==> config.mk <==
export PLATFORM = ihp-sg13g2
export DESIGN_NAME = hc595_chain_arbiter_flat
export DESIGN_NICKNAME = d
export VERILOG_FILES = /design/src/rtl/hc595_chain_arbiter_if.sv /design/src/rtl/hc595_chain_arbiter.sv /design/src/flat_wrapper.sv
export SDC_FILE = /design/constraint.sdc
export NUM_CORES = 1
export LEC_CHECK = 0
export BUFFER_PORTS_ARGS = -buffer_cell sg13g2_buf_4
export CORE_MARGIN = 22
export CORE_UTILIZATION = 45
export CTS_BUF_LIST = sg13g2_buf_8
export CTS_CLUSTER_DIAMETER = 60
export DETAILED_ROUTE_END_ITERATION = 8
export GPL_TIMING_DRIVEN = 0
export PLACE_DENSITY = 0.68
export SLEW_MARGIN = 15
export SYNTH_ARGS = -nofsm -noshare
export SYNTH_HDL_FRONTEND = slang
export SYNTH_SLANG_ARGS = --single-unit
==> constraint.sdc <==
create_clock -name clk_i -period 1.2 [get_ports clk_i]
set_input_delay 0.12 -clock clk_i [delete_from_list [all_inputs] [get_ports clk_i]]
set_output_delay 0.12 -clock clk_i [all_outputs]
set_load 0.03 [all_outputs]
==> src/rtl/hc595_chain_arbiter_if.sv <==
`default_nettype none
// ============================================================================
//  Module      : hc595_chain_arbiter_if
//  Description : Bundle between two frame requesters and the 74HC595 chain
//                arbiter. It carries the req/data/ack handshake for both
//                requesters, the status outputs, and the three chain pins.
//  Revision    : 1.0  initial release
// ============================================================================
interface hc595_chain_arbiter_if #(
   parameter int DATA_W = 16
);
   logic              req0;
   logic [DATA_W-1:0] data0;
   logic              ack0;
   logic              req1;
   logic [DATA_W-1:0] data1;
   logic              ack1;
   logic              busy;
   logic              grant_id;
   logic              srclk;
   logic              rclk;
   logic              ser;

   // Requester / board side: drives requests, observes everything else
   modport master (
      output req0, data0, req1, data1,
      input  ack0, ack1, busy, grant_id, srclk, rclk, ser
   );

   // Arbiter side
   modport slave (
      input  req0, data0, req1, data1,
      output ack0, ack1, busy, grant_id, srclk, rclk, ser
   );
endinterface
`default_nettype wire

==> src/rtl/hc595_chain_arbiter.sv <==
`default_nettype none
// ============================================================================
//  Module      : hc595_chain_arbiter
//  Description : Shares one 74HC595 serial chain between two requesters.
//                Round-robin grant in IDLE, word captured with a one-cycle
//                ack, shifted out MSB-first with a CLK_DIV-cycle half period
//                on srclk, then latched with a single rclk pulse.
//  Revision    : 1.0  initial release
// ============================================================================
module hc595_chain_arbiter #(
   parameter int DATA_W  = 16,
   parameter int CLK_DIV = 2
) (
   input  wire logic             clk_i,
   input  wire logic             rst_i,
   hc595_chain_arbiter_if.slave  bus
);

   localparam int BIT_W = (DATA_W  > 1) ? $clog2(DATA_W)  : 1;
   localparam int PH_W  = (CLK_DIV > 1) ? $clog2(CLK_DIV) : 1;
   // The MSB goes straight to ser at grant time, so only the remaining
   // DATA_W-1 bits need to be held for shifting.
   localparam int SH_W  = DATA_W - 1;

   localparam logic [PH_W-1:0]  PH_LAST  = PH_W'(CLK_DIV - 1);
   localparam logic [BIT_W-1:0] BIT_LAST = BIT_W'(DATA_W - 1);

   localparam logic [2:0] S_IDLE     = 3'd0;
   localparam logic [2:0] S_SHIFT_LO = 3'd1;
   localparam logic [2:0] S_SHIFT_HI = 3'd2;
   localparam logic [2:0] S_LATCH_HI = 3'd3;
   localparam logic [2:0] S_LATCH_LO = 3'd4;

   logic [2:0]       state_q,    state_d;
   logic [PH_W-1:0]  phase_q,    phase_d;
   logic [BIT_W-1:0] bit_q,      bit_d;
   logic [SH_W-1:0]  shift_q,    shift_d;
   logic             ptr_q,      ptr_d;
   logic             ser_q,      ser_d;
   logic             srclk_q,    srclk_d;
   logic             rclk_q,     rclk_d;
   logic             ack0_q,     ack0_d;
   logic             ack1_q,     ack1_d;
   logic             busy_q,     busy_d;
   logic             grant_id_q, grant_id_d;

   logic              w_phase_done;
   logic              w_last_bit;
   logic              w_grant;
   logic              w_winner;
   logic [DATA_W-1:0] w_win_data;

   // Arbitration and timing qualifiers shared by both combinational processes
   always_comb begin
      w_phase_done = (phase_q == PH_LAST);
      w_last_bit   = (bit_q == BIT_LAST);
      w_grant      = (state_q == S_IDLE) && (bus.req0 || bus.req1);
      // Contention goes to the pointer; otherwise whoever is asking wins
      w_winner     = (bus.req0 && bus.req1) ? ptr_q : bus.req1;
      w_win_data   = w_winner ? bus.data1 : bus.data0;
   end

   // State register plus all registered datapath and output flops
   always_ff @(posedge clk_i) begin
      if (rst_i) begin
         state_q    <= S_IDLE;
         phase_q    <= '0;
         bit_q      <= '0;
         shift_q    <= '0;
         ptr_q      <= 1'b0;
         ser_q      <= 1'b0;
         srclk_q    <= 1'b0;
         rclk_q     <= 1'b0;
         ack0_q     <= 1'b0;
         ack1_q     <= 1'b0;
         busy_q     <= 1'b0;
         grant_id_q <= 1'b0;
      end else begin
         state_q    <= state_d;
         phase_q    <= phase_d;
         bit_q      <= bit_d;
         shift_q    <= shift_d;
         ptr_q      <= ptr_d;
         ser_q      <= ser_d;
         srclk_q    <= srclk_d;
         rclk_q     <= rclk_d;
         ack0_q     <= ack0_d;
         ack1_q     <= ack1_d;
         busy_q     <= busy_d;
         grant_id_q <= grant_id_d;
      end
   end

   // Next-state: every non-IDLE state lasts one full phase-counter period
   always_comb begin
      state_d = state_q;
      case (state_q)
         S_IDLE: begin
            if (w_grant) state_d = S_SHIFT_LO;
         end
         S_SHIFT_LO: begin
            if (w_phase_done) state_d = S_SHIFT_HI;
         end
         S_SHIFT_HI: begin
            if (w_phase_done) state_d = w_last_bit ? S_LATCH_HI : S_SHIFT_LO;
         end
         S_LATCH_HI: begin
            if (w_phase_done) state_d = S_LATCH_LO;
         end
         S_LATCH_LO: begin
            if (w_phase_done) state_d = S_IDLE;
         end
         default: state_d = S_IDLE;
      endcase
   end

   // Output/datapath next values; pins are decoded from the next state so the
   // registered outputs line up exactly with the state they belong to
   always_comb begin
      phase_d    = '0;
      bit_d      = bit_q;
      shift_d    = shift_q;
      ptr_d      = ptr_q;
      ser_d      = ser_q;
      ack0_d     = 1'b0;
      ack1_d     = 1'b0;
      grant_id_d = grant_id_q;
      srclk_d    = (state_d == S_SHIFT_HI);
      rclk_d     = (state_d == S_LATCH_HI);
      busy_d     = (state_d != S_IDLE);

      if (state_q != S_IDLE) begin
         phase_d = w_phase_done ? '0 : phase_q + PH_W'(1);
      end

      case (state_q)
         S_IDLE: begin
            if (w_grant) begin
               shift_d    = w_win_data[SH_W-1:0];
               ser_d      = w_win_data[DATA_W-1];
               bit_d      = '0;
               ack0_d     = ~w_winner;
               ack1_d     = w_winner;
               grant_id_d = w_winner;
               ptr_d      = ~w_winner;
            end
         end
         S_SHIFT_HI: begin
            // Present the next bit only once srclk has dropped again
            if (w_phase_done && !w_last_bit) begin
               ser_d   = shift_q[SH_W-1];
               shift_d = shift_q << 1;
               bit_d   = bit_q + BIT_W'(1);
            end
         end
         default: ;
      endcase
   end

   assign bus.ack0     = ack0_q;
   assign bus.ack1     = ack1_q;
   assign bus.busy     = busy_q;
   assign bus.grant_id = grant_id_q;
   assign bus.srclk    = srclk_q;
   assign bus.rclk     = rclk_q;
   assign bus.ser      = ser_q;

endmodule
`default_nettype wire

==> src/flat_wrapper.sv <==
// flat-port wrapper written by rule: the top's interface ports become plain ports
module hc595_chain_arbiter_flat 
#(
   parameter int DATA_W  = 16,
   parameter int CLK_DIV = 2
)
  (clk_i, rst_i, bus_req0, bus_data0, bus_req1, bus_data1, bus_ack0, bus_ack1, bus_busy, bus_grant_id, bus_srclk, bus_rclk, bus_ser);
  hc595_chain_arbiter_if #(.DATA_W(DATA_W)) bus_i ();
  input  wire logic clk_i;
  input  wire logic rst_i;
  input wire logic [$bits(bus_i.req0)-1:0] bus_req0;
  input wire logic [$bits(bus_i.data0)-1:0] bus_data0;
  input wire logic [$bits(bus_i.req1)-1:0] bus_req1;
  input wire logic [$bits(bus_i.data1)-1:0] bus_data1;
  output wire logic [$bits(bus_i.ack0)-1:0] bus_ack0;
  output wire logic [$bits(bus_i.ack1)-1:0] bus_ack1;
  output wire logic [$bits(bus_i.busy)-1:0] bus_busy;
  output wire logic [$bits(bus_i.grant_id)-1:0] bus_grant_id;
  output wire logic [$bits(bus_i.srclk)-1:0] bus_srclk;
  output wire logic [$bits(bus_i.rclk)-1:0] bus_rclk;
  output wire logic [$bits(bus_i.ser)-1:0] bus_ser;
  assign bus_i.req0 = bus_req0;
  assign bus_i.data0 = bus_data0;
  assign bus_i.req1 = bus_req1;
  assign bus_i.data1 = bus_data1;
  assign bus_ack0 = bus_i.ack0;
  assign bus_ack1 = bus_i.ack1;
  assign bus_busy = bus_i.busy;
  assign bus_grant_id = bus_i.grant_id;
  assign bus_srclk = bus_i.srclk;
  assign bus_rclk = bus_i.rclk;
  assign bus_ser = bus_i.ser;
  hc595_chain_arbiter #(.DATA_W(DATA_W), .CLK_DIV(CLK_DIV)) u_core (.clk_i(clk_i), .rst_i(rst_i), .bus(bus_i));
endmodule
# Yosys cells after proc, flatten, opt, wreduce, memory -nomap -nowiden
# Cells that the tools add are included.
[word_totals]
wordCells = 58
output_inout_bits = 7
regBits = 31
input_bits = 36
[op_classes]
mux = 18
n_bitwise = 4
n_reduce_logical = 13
addsub = 2
n_eq_ne = 9
[op_table]
columns = ["operator", "count"]
rows = [
  ["$mux W15", 2],
  ["$pmux W15 S2", 1],
  ["$mux W16", 1],
  ["$mux W3", 5],
  ["$pmux W3 S5", 1],
  ["$eq A3 B2 Y1 const B", 4],
  ["$mux W4", 2],
  ["$pmux W4 S2", 1],
  ["$reduce_bool A3 Y1", 2],
  ["$reduce_or A3 Y1", 2],
  ["$add A4 B1 Y4 const B", 1],
  ["$eq A4 B4 Y1 const B", 1],
  ["$ne A2 B1 Y1 const B", 2],
  ["$not A1 Y1", 4],
  ["$eq A3 B1 Y1 const B", 1],
  ["$eq A3 B3 Y1 const B", 1],
  ["$logic_and A1 B1 Y1", 3],
  ["$logic_not A3 Y1", 1],
  ["$mux W1", 3],
  ["$reduce_and A3 Y1", 1],
  ["$mux W2", 1],
  ["$pmux W1 S2", 1],
  ["$reduce_and A2 Y1", 1],
  ["$reduce_bool A2 Y1", 1],
  ["3 further kinds", 3],
]

# Logic depth before layout (Yosys ltp)
[depth]
word_depth = 5
mapped_depth = 7
ltp_nobuf = 4

# Worst setup path after synthesis
# OpenSTA, ideal clock, no wires.
[synth_timing]
path_kind = "register to register"
from = "register u_core.state_q[1]"
to = "register u_core.shift_q[0]"
path_buffers = 3
required_time_ns = 1.074
path_stages_with_launch = 8
synth_period_minus_slack_ns = 1.013
setup_time_ns = 0.126
arrival_ns = 0.886
slack_ns = 0.187
path_cell_list = "dfrbpq_1 > buf_4 > nor3_2 > nand2_2 > a21o_1 > buf_4 > buf_8 > o21ai_1"
[synth_via]
elab_chain_cells = 4
word_cells_on_any_way = 8
classes_between = "eq/ne: 3; mux: 1; reduce/logical: 4"
[synth_lines]
columns = ["element", "line_no", "text"]
rows = [
  ["start, declared", "hc595_chain_arbiter.sv:34", "logic [2:0] state_q, state_d;"],
  ["start signal, assigned", "hc595_chain_arbiter.sv:79", "state_q <= state_d;"],
  ["$logic_not A3 Y1", "hc595_chain_arbiter.sv:57, hc595_chain_arbiter.sv:136", ""],
  ["$logic_and A1 B1 Y1", "hc595_chain_arbiter.sv:57", "w_grant = (state_q == S_IDLE) && (bus.req0 || bus.req1);"],
  ["$ne A2 B1 Y1 (no source line)", "--", ""],
  ["$reduce_and A3 Y1 (no source line)", "--", ""],
  ["end signal, assigned", "hc595_chain_arbiter.sv:82", "shift_q <= shift_d;"],
  ["end, declared", "hc595_chain_arbiter.sv:37", "logic [SH_W-1:0] shift_q, shift_d;"],
]
# Parallel ways exist; a longest one is shown, timed or not.
# A chain may end at the register's enable or synchronous reset.

# Worst setup path after layout
[layout_timing]
from = "register u_core.state_q[0]"
to = "register u_core.shift_q[7]"
# The elaborated chain is that of the path after synthesis.

==> reports/metrics.yaml <==
status:
  status: "finished clean"
critical_path:
  slowest_delay_ns: 0.22
  worstReg2RegStart: "u_core.state_q[0]"
  critical-path-top-delay-family: "buffers and inverters"
  ff2ff_setup_slack_ns: 0.07
  critPathKind: "reg -> reg"
  endpoint_kind: "flip-flop"
  required_ns: 1.24
  reg2reg_to: "u_core.shift_q[7]"
  arrival_ns: 1.17
  rr_worst_depth: 8
  crit_chain: "or2_1 > buf_1 > buf_4 > buf_2 > buf_4 > nor3_1 > a21o_1 > o21ai_1"
  startpoint_type: "flip-flop"
  cp_num_buf_inv: 4
  crit_path_top_delay_cell: "dfrbpq_2"
  critPathMaxFanout: 8
  crit_top_cell: "buf_4"
clock_tree:
  cts_buffer_depth: 2
  clkTransAtPathRegs_ns: 0.03
  cts_root_buf: "buf_8"
  clk_latency_ns: 0.17
  cts.sinks: 31
  cts_tree: "done"
  ctsHoldBuffers: 0
  htreeDepth: 3
  cts_buffers: 9
floorplan:
  ios: 43
  fp-row-count: 22
  die_w_microns: 130
  die_y_microns: 130
  n_tap_cell: 0
  coreArea_sq_mm: 0.00715
  initial_utilization: 0.470
  dieArea_sq_mm: 0.0170
drt:
  antenna_left: 0
  vias_per_cell: 5.90
  vias: 1978
  drc: 0
  wirelength_mm: 8.34
  dr.pass1.iters: 4
  detail_route.wl_per_cell_microns: 24.9
  drtIter0Drc: 78
place:
  dp_slack_ns: -0.321
  portBuffers: 42
  place_congestion: 0.522
  place_inst: 316
  hpwlAfterDp_mm: 6.37
worst_hold_path:
  hold_path_depth: 3
  hp-class: "in -> reg"
  hold_end: "u_core.ptr_q"
  hold_path_startpoint: "bus_req0"
timing:
  drv_fanout: 0
  rsz0062_at_grt: "false"
  timing.final.crit_period_ns: 1.13
  whs_ns: 0.165
  setup_tns_ns: 0
  fmax_mhz: 886
  setup_viol: 0
  skew_ns: 0.00205
  slew_headroom: 0.922
  hold_viol_final: 0
  slew_viol_final: 0
  worst_slack_ns: 0.0712
  worstMarginPinSlew_ns: 0.197
  fin_crit_sh: 0.941
yosys:
  postSynthAreaPerCell_sq_um: 14.9
  yosys.area.top_type: "dfrbpq_1"
  yosys-top-cells-area: "dfrbpq_1, o21ai_1, a21o_1, nand3_1, nor3_1"
  syn_area_sq_mm: 0.00335
  synth_ff_type: "dfrbpq_1"
  yosysWarnings: 1
  ys_seq_elements: 31
  synth_cell_types: 27
  synth.top_cell.area_share: 0.453
  ys_seq_area_frac: 0.453
  syn_inst: 225
pwr:
  irDropWorstVdd_v: 0.00382
  p_leak_uw: 0.182
  powerDensity_mw_per_mm2: 601
  total_power_uw: 2850
global_routing:
  antenna_found_initial: 0
  grt_use_total: 0.0675
  grt_pass1_wl_mm: 12.9
  grt_pass1_vias: 2035
  grt_max_degree: 9
  grt-ovfl-total: 0
finish:
  num-nets-final: 372
  instances_no_fill: 335
  diodes: 0
  syn2layout_area_growth_pct: 41.5
  layout-drive-gt1-share: 0.251
job:
  maxCapViolCount: 0
[logic make-up (layout without fill, tap and decap cells)]
family                 count (synthesis)  after routing  share of synthesized area
AND/OR/NAND/NOR                       92             92                      0.248
other                                  1             31                    0.00216
buffers and inverters                 24            104                     0.0600
AO/OA/AOI/OAI                         77             77                      0.237
flip-flops                            31             31                      0.453
[layout make-up]
cell class | instances | area, sq um
clock inverter | 1 | 5.44
sequential | 31 | 1530
timing repair buffer | 71 | 918
multi-input combinational | 169 | 1640
inverter | 5 | 27.2
buffer | 18 | 187
fill | 373 | 2400
clock buffer | 9 | 212
tie | 31 | 225
[worst max-delay path by stage]
stage	from	end	slack (ns)	depth (start not counted)
floorplan	u_core.state_q[1]	u_core.shift_q[0]	0.19	7
finish	u_core.state_q[0]	u_core.shift_q[7]	0.07	8
detailed placement	u_core.state_q[0]	u_core.shift_q[14]	-0.32	8
global route	u_core.state_q[0]	u_core.shift_q[7]	0.002	8
CTS	u_core.bit_q[2]	u_core.shift_q[14]	0.001	8
global placement	u_core.state_q[0]	u_core.bus.ser	-0.06	5
[worst register-to-register path, delay by kind of cell (launching register included)]
| family | cells | stage delay (ns) |
|---|---|---|
| AO/OA/AOI/OAI | 2 | 0.19 |
| buffers and inverters | 4 | 0.44 |
| flip-flops | 1 | 0.22 |
| AND/OR/NAND/NOR | 2 | 0.15 |
[sequential cells by signal (all words and copies together), names as in the netlist]
name and flops:
u_core.bit_q 4, u_core.ptr_q 1, u_core.bus.ack1 1, u_core.bus.rclk 1, u_core.shift_q 15, u_core.bus.busy 1
u_core.bus.ser 1, u_core.phase_q 1, u_core.bus.ack0 1, u_core.bus.grant_id 1, u_core.bus.srclk 1, u_core.state_q 3
[report_power, final]
| part | switching (uW) | internal (uW) | total (uW) |
|---|---|---|---|
| clock network | 290 | 551 | 841 |
| logic | 239 | 226 | 465 |
| registers | 34.0 | 1510 | 1550 |
[through the flow]
step,area (sq um),utilization
after floorplan,3570,-
after global placement,4180,0.585
after detailed placement,4320,0.605
after CTS,4610,0.646
after global routing,4750,0.664
final,4750,0.664
[timing repair]
item	4_1_cts	5_1_grt
endpoints found under the setup margin	18	16
pin swaps	4	7
resized for setup	15	24
setup buffers	5	5
cloned	0	0
[cell usage after synthesis (2+ instances only)]
master / number
a21o_1: 17
buf_2: 3
nand3_1: 23
buf_1: 13
or2_1: 2
buf_4: 2
nand2b_1: 2
nand2_1: 5
dfrbpq_1: 31
nor3_1: 22
inv_1: 5
a22oi_1: 17
a21oi_1: 7
nor2_1: 10
and2_1: 16
o21ai_1: 35
nor2b_1: 5
[cell usage in the layout (no fill, tap or decap), types with 6 or more instances in the layout]
master / synthesis / final
dfrbpq_2: 0 / 6
buf_2: 3 / 11
buf_1: 13 / 25
inv_1: 5 / 6
tiehi: 1 / 31
nor2_1: 10 / 9
o21ai_1: 35 / 35
a22oi_1: 17 / 17
nand3_1: 23 / 23
nor3_1: 22 / 22
a21oi_1: 7 / 6
and2_1: 16 / 16
a21o_1: 17 / 17
dfrbpq_1: 31 / 25
buf_8: 1 / 15
buf_4: 2 / 47
[per-layer routing]
metal / GRT usage / wire (microns)
Metal2: 0.170 / 4190
Metal3: 0.107 / 3800
Metal4: 0.000813 / 349
Metal5: 0 / 0
(Power assumes the default switching activity.)
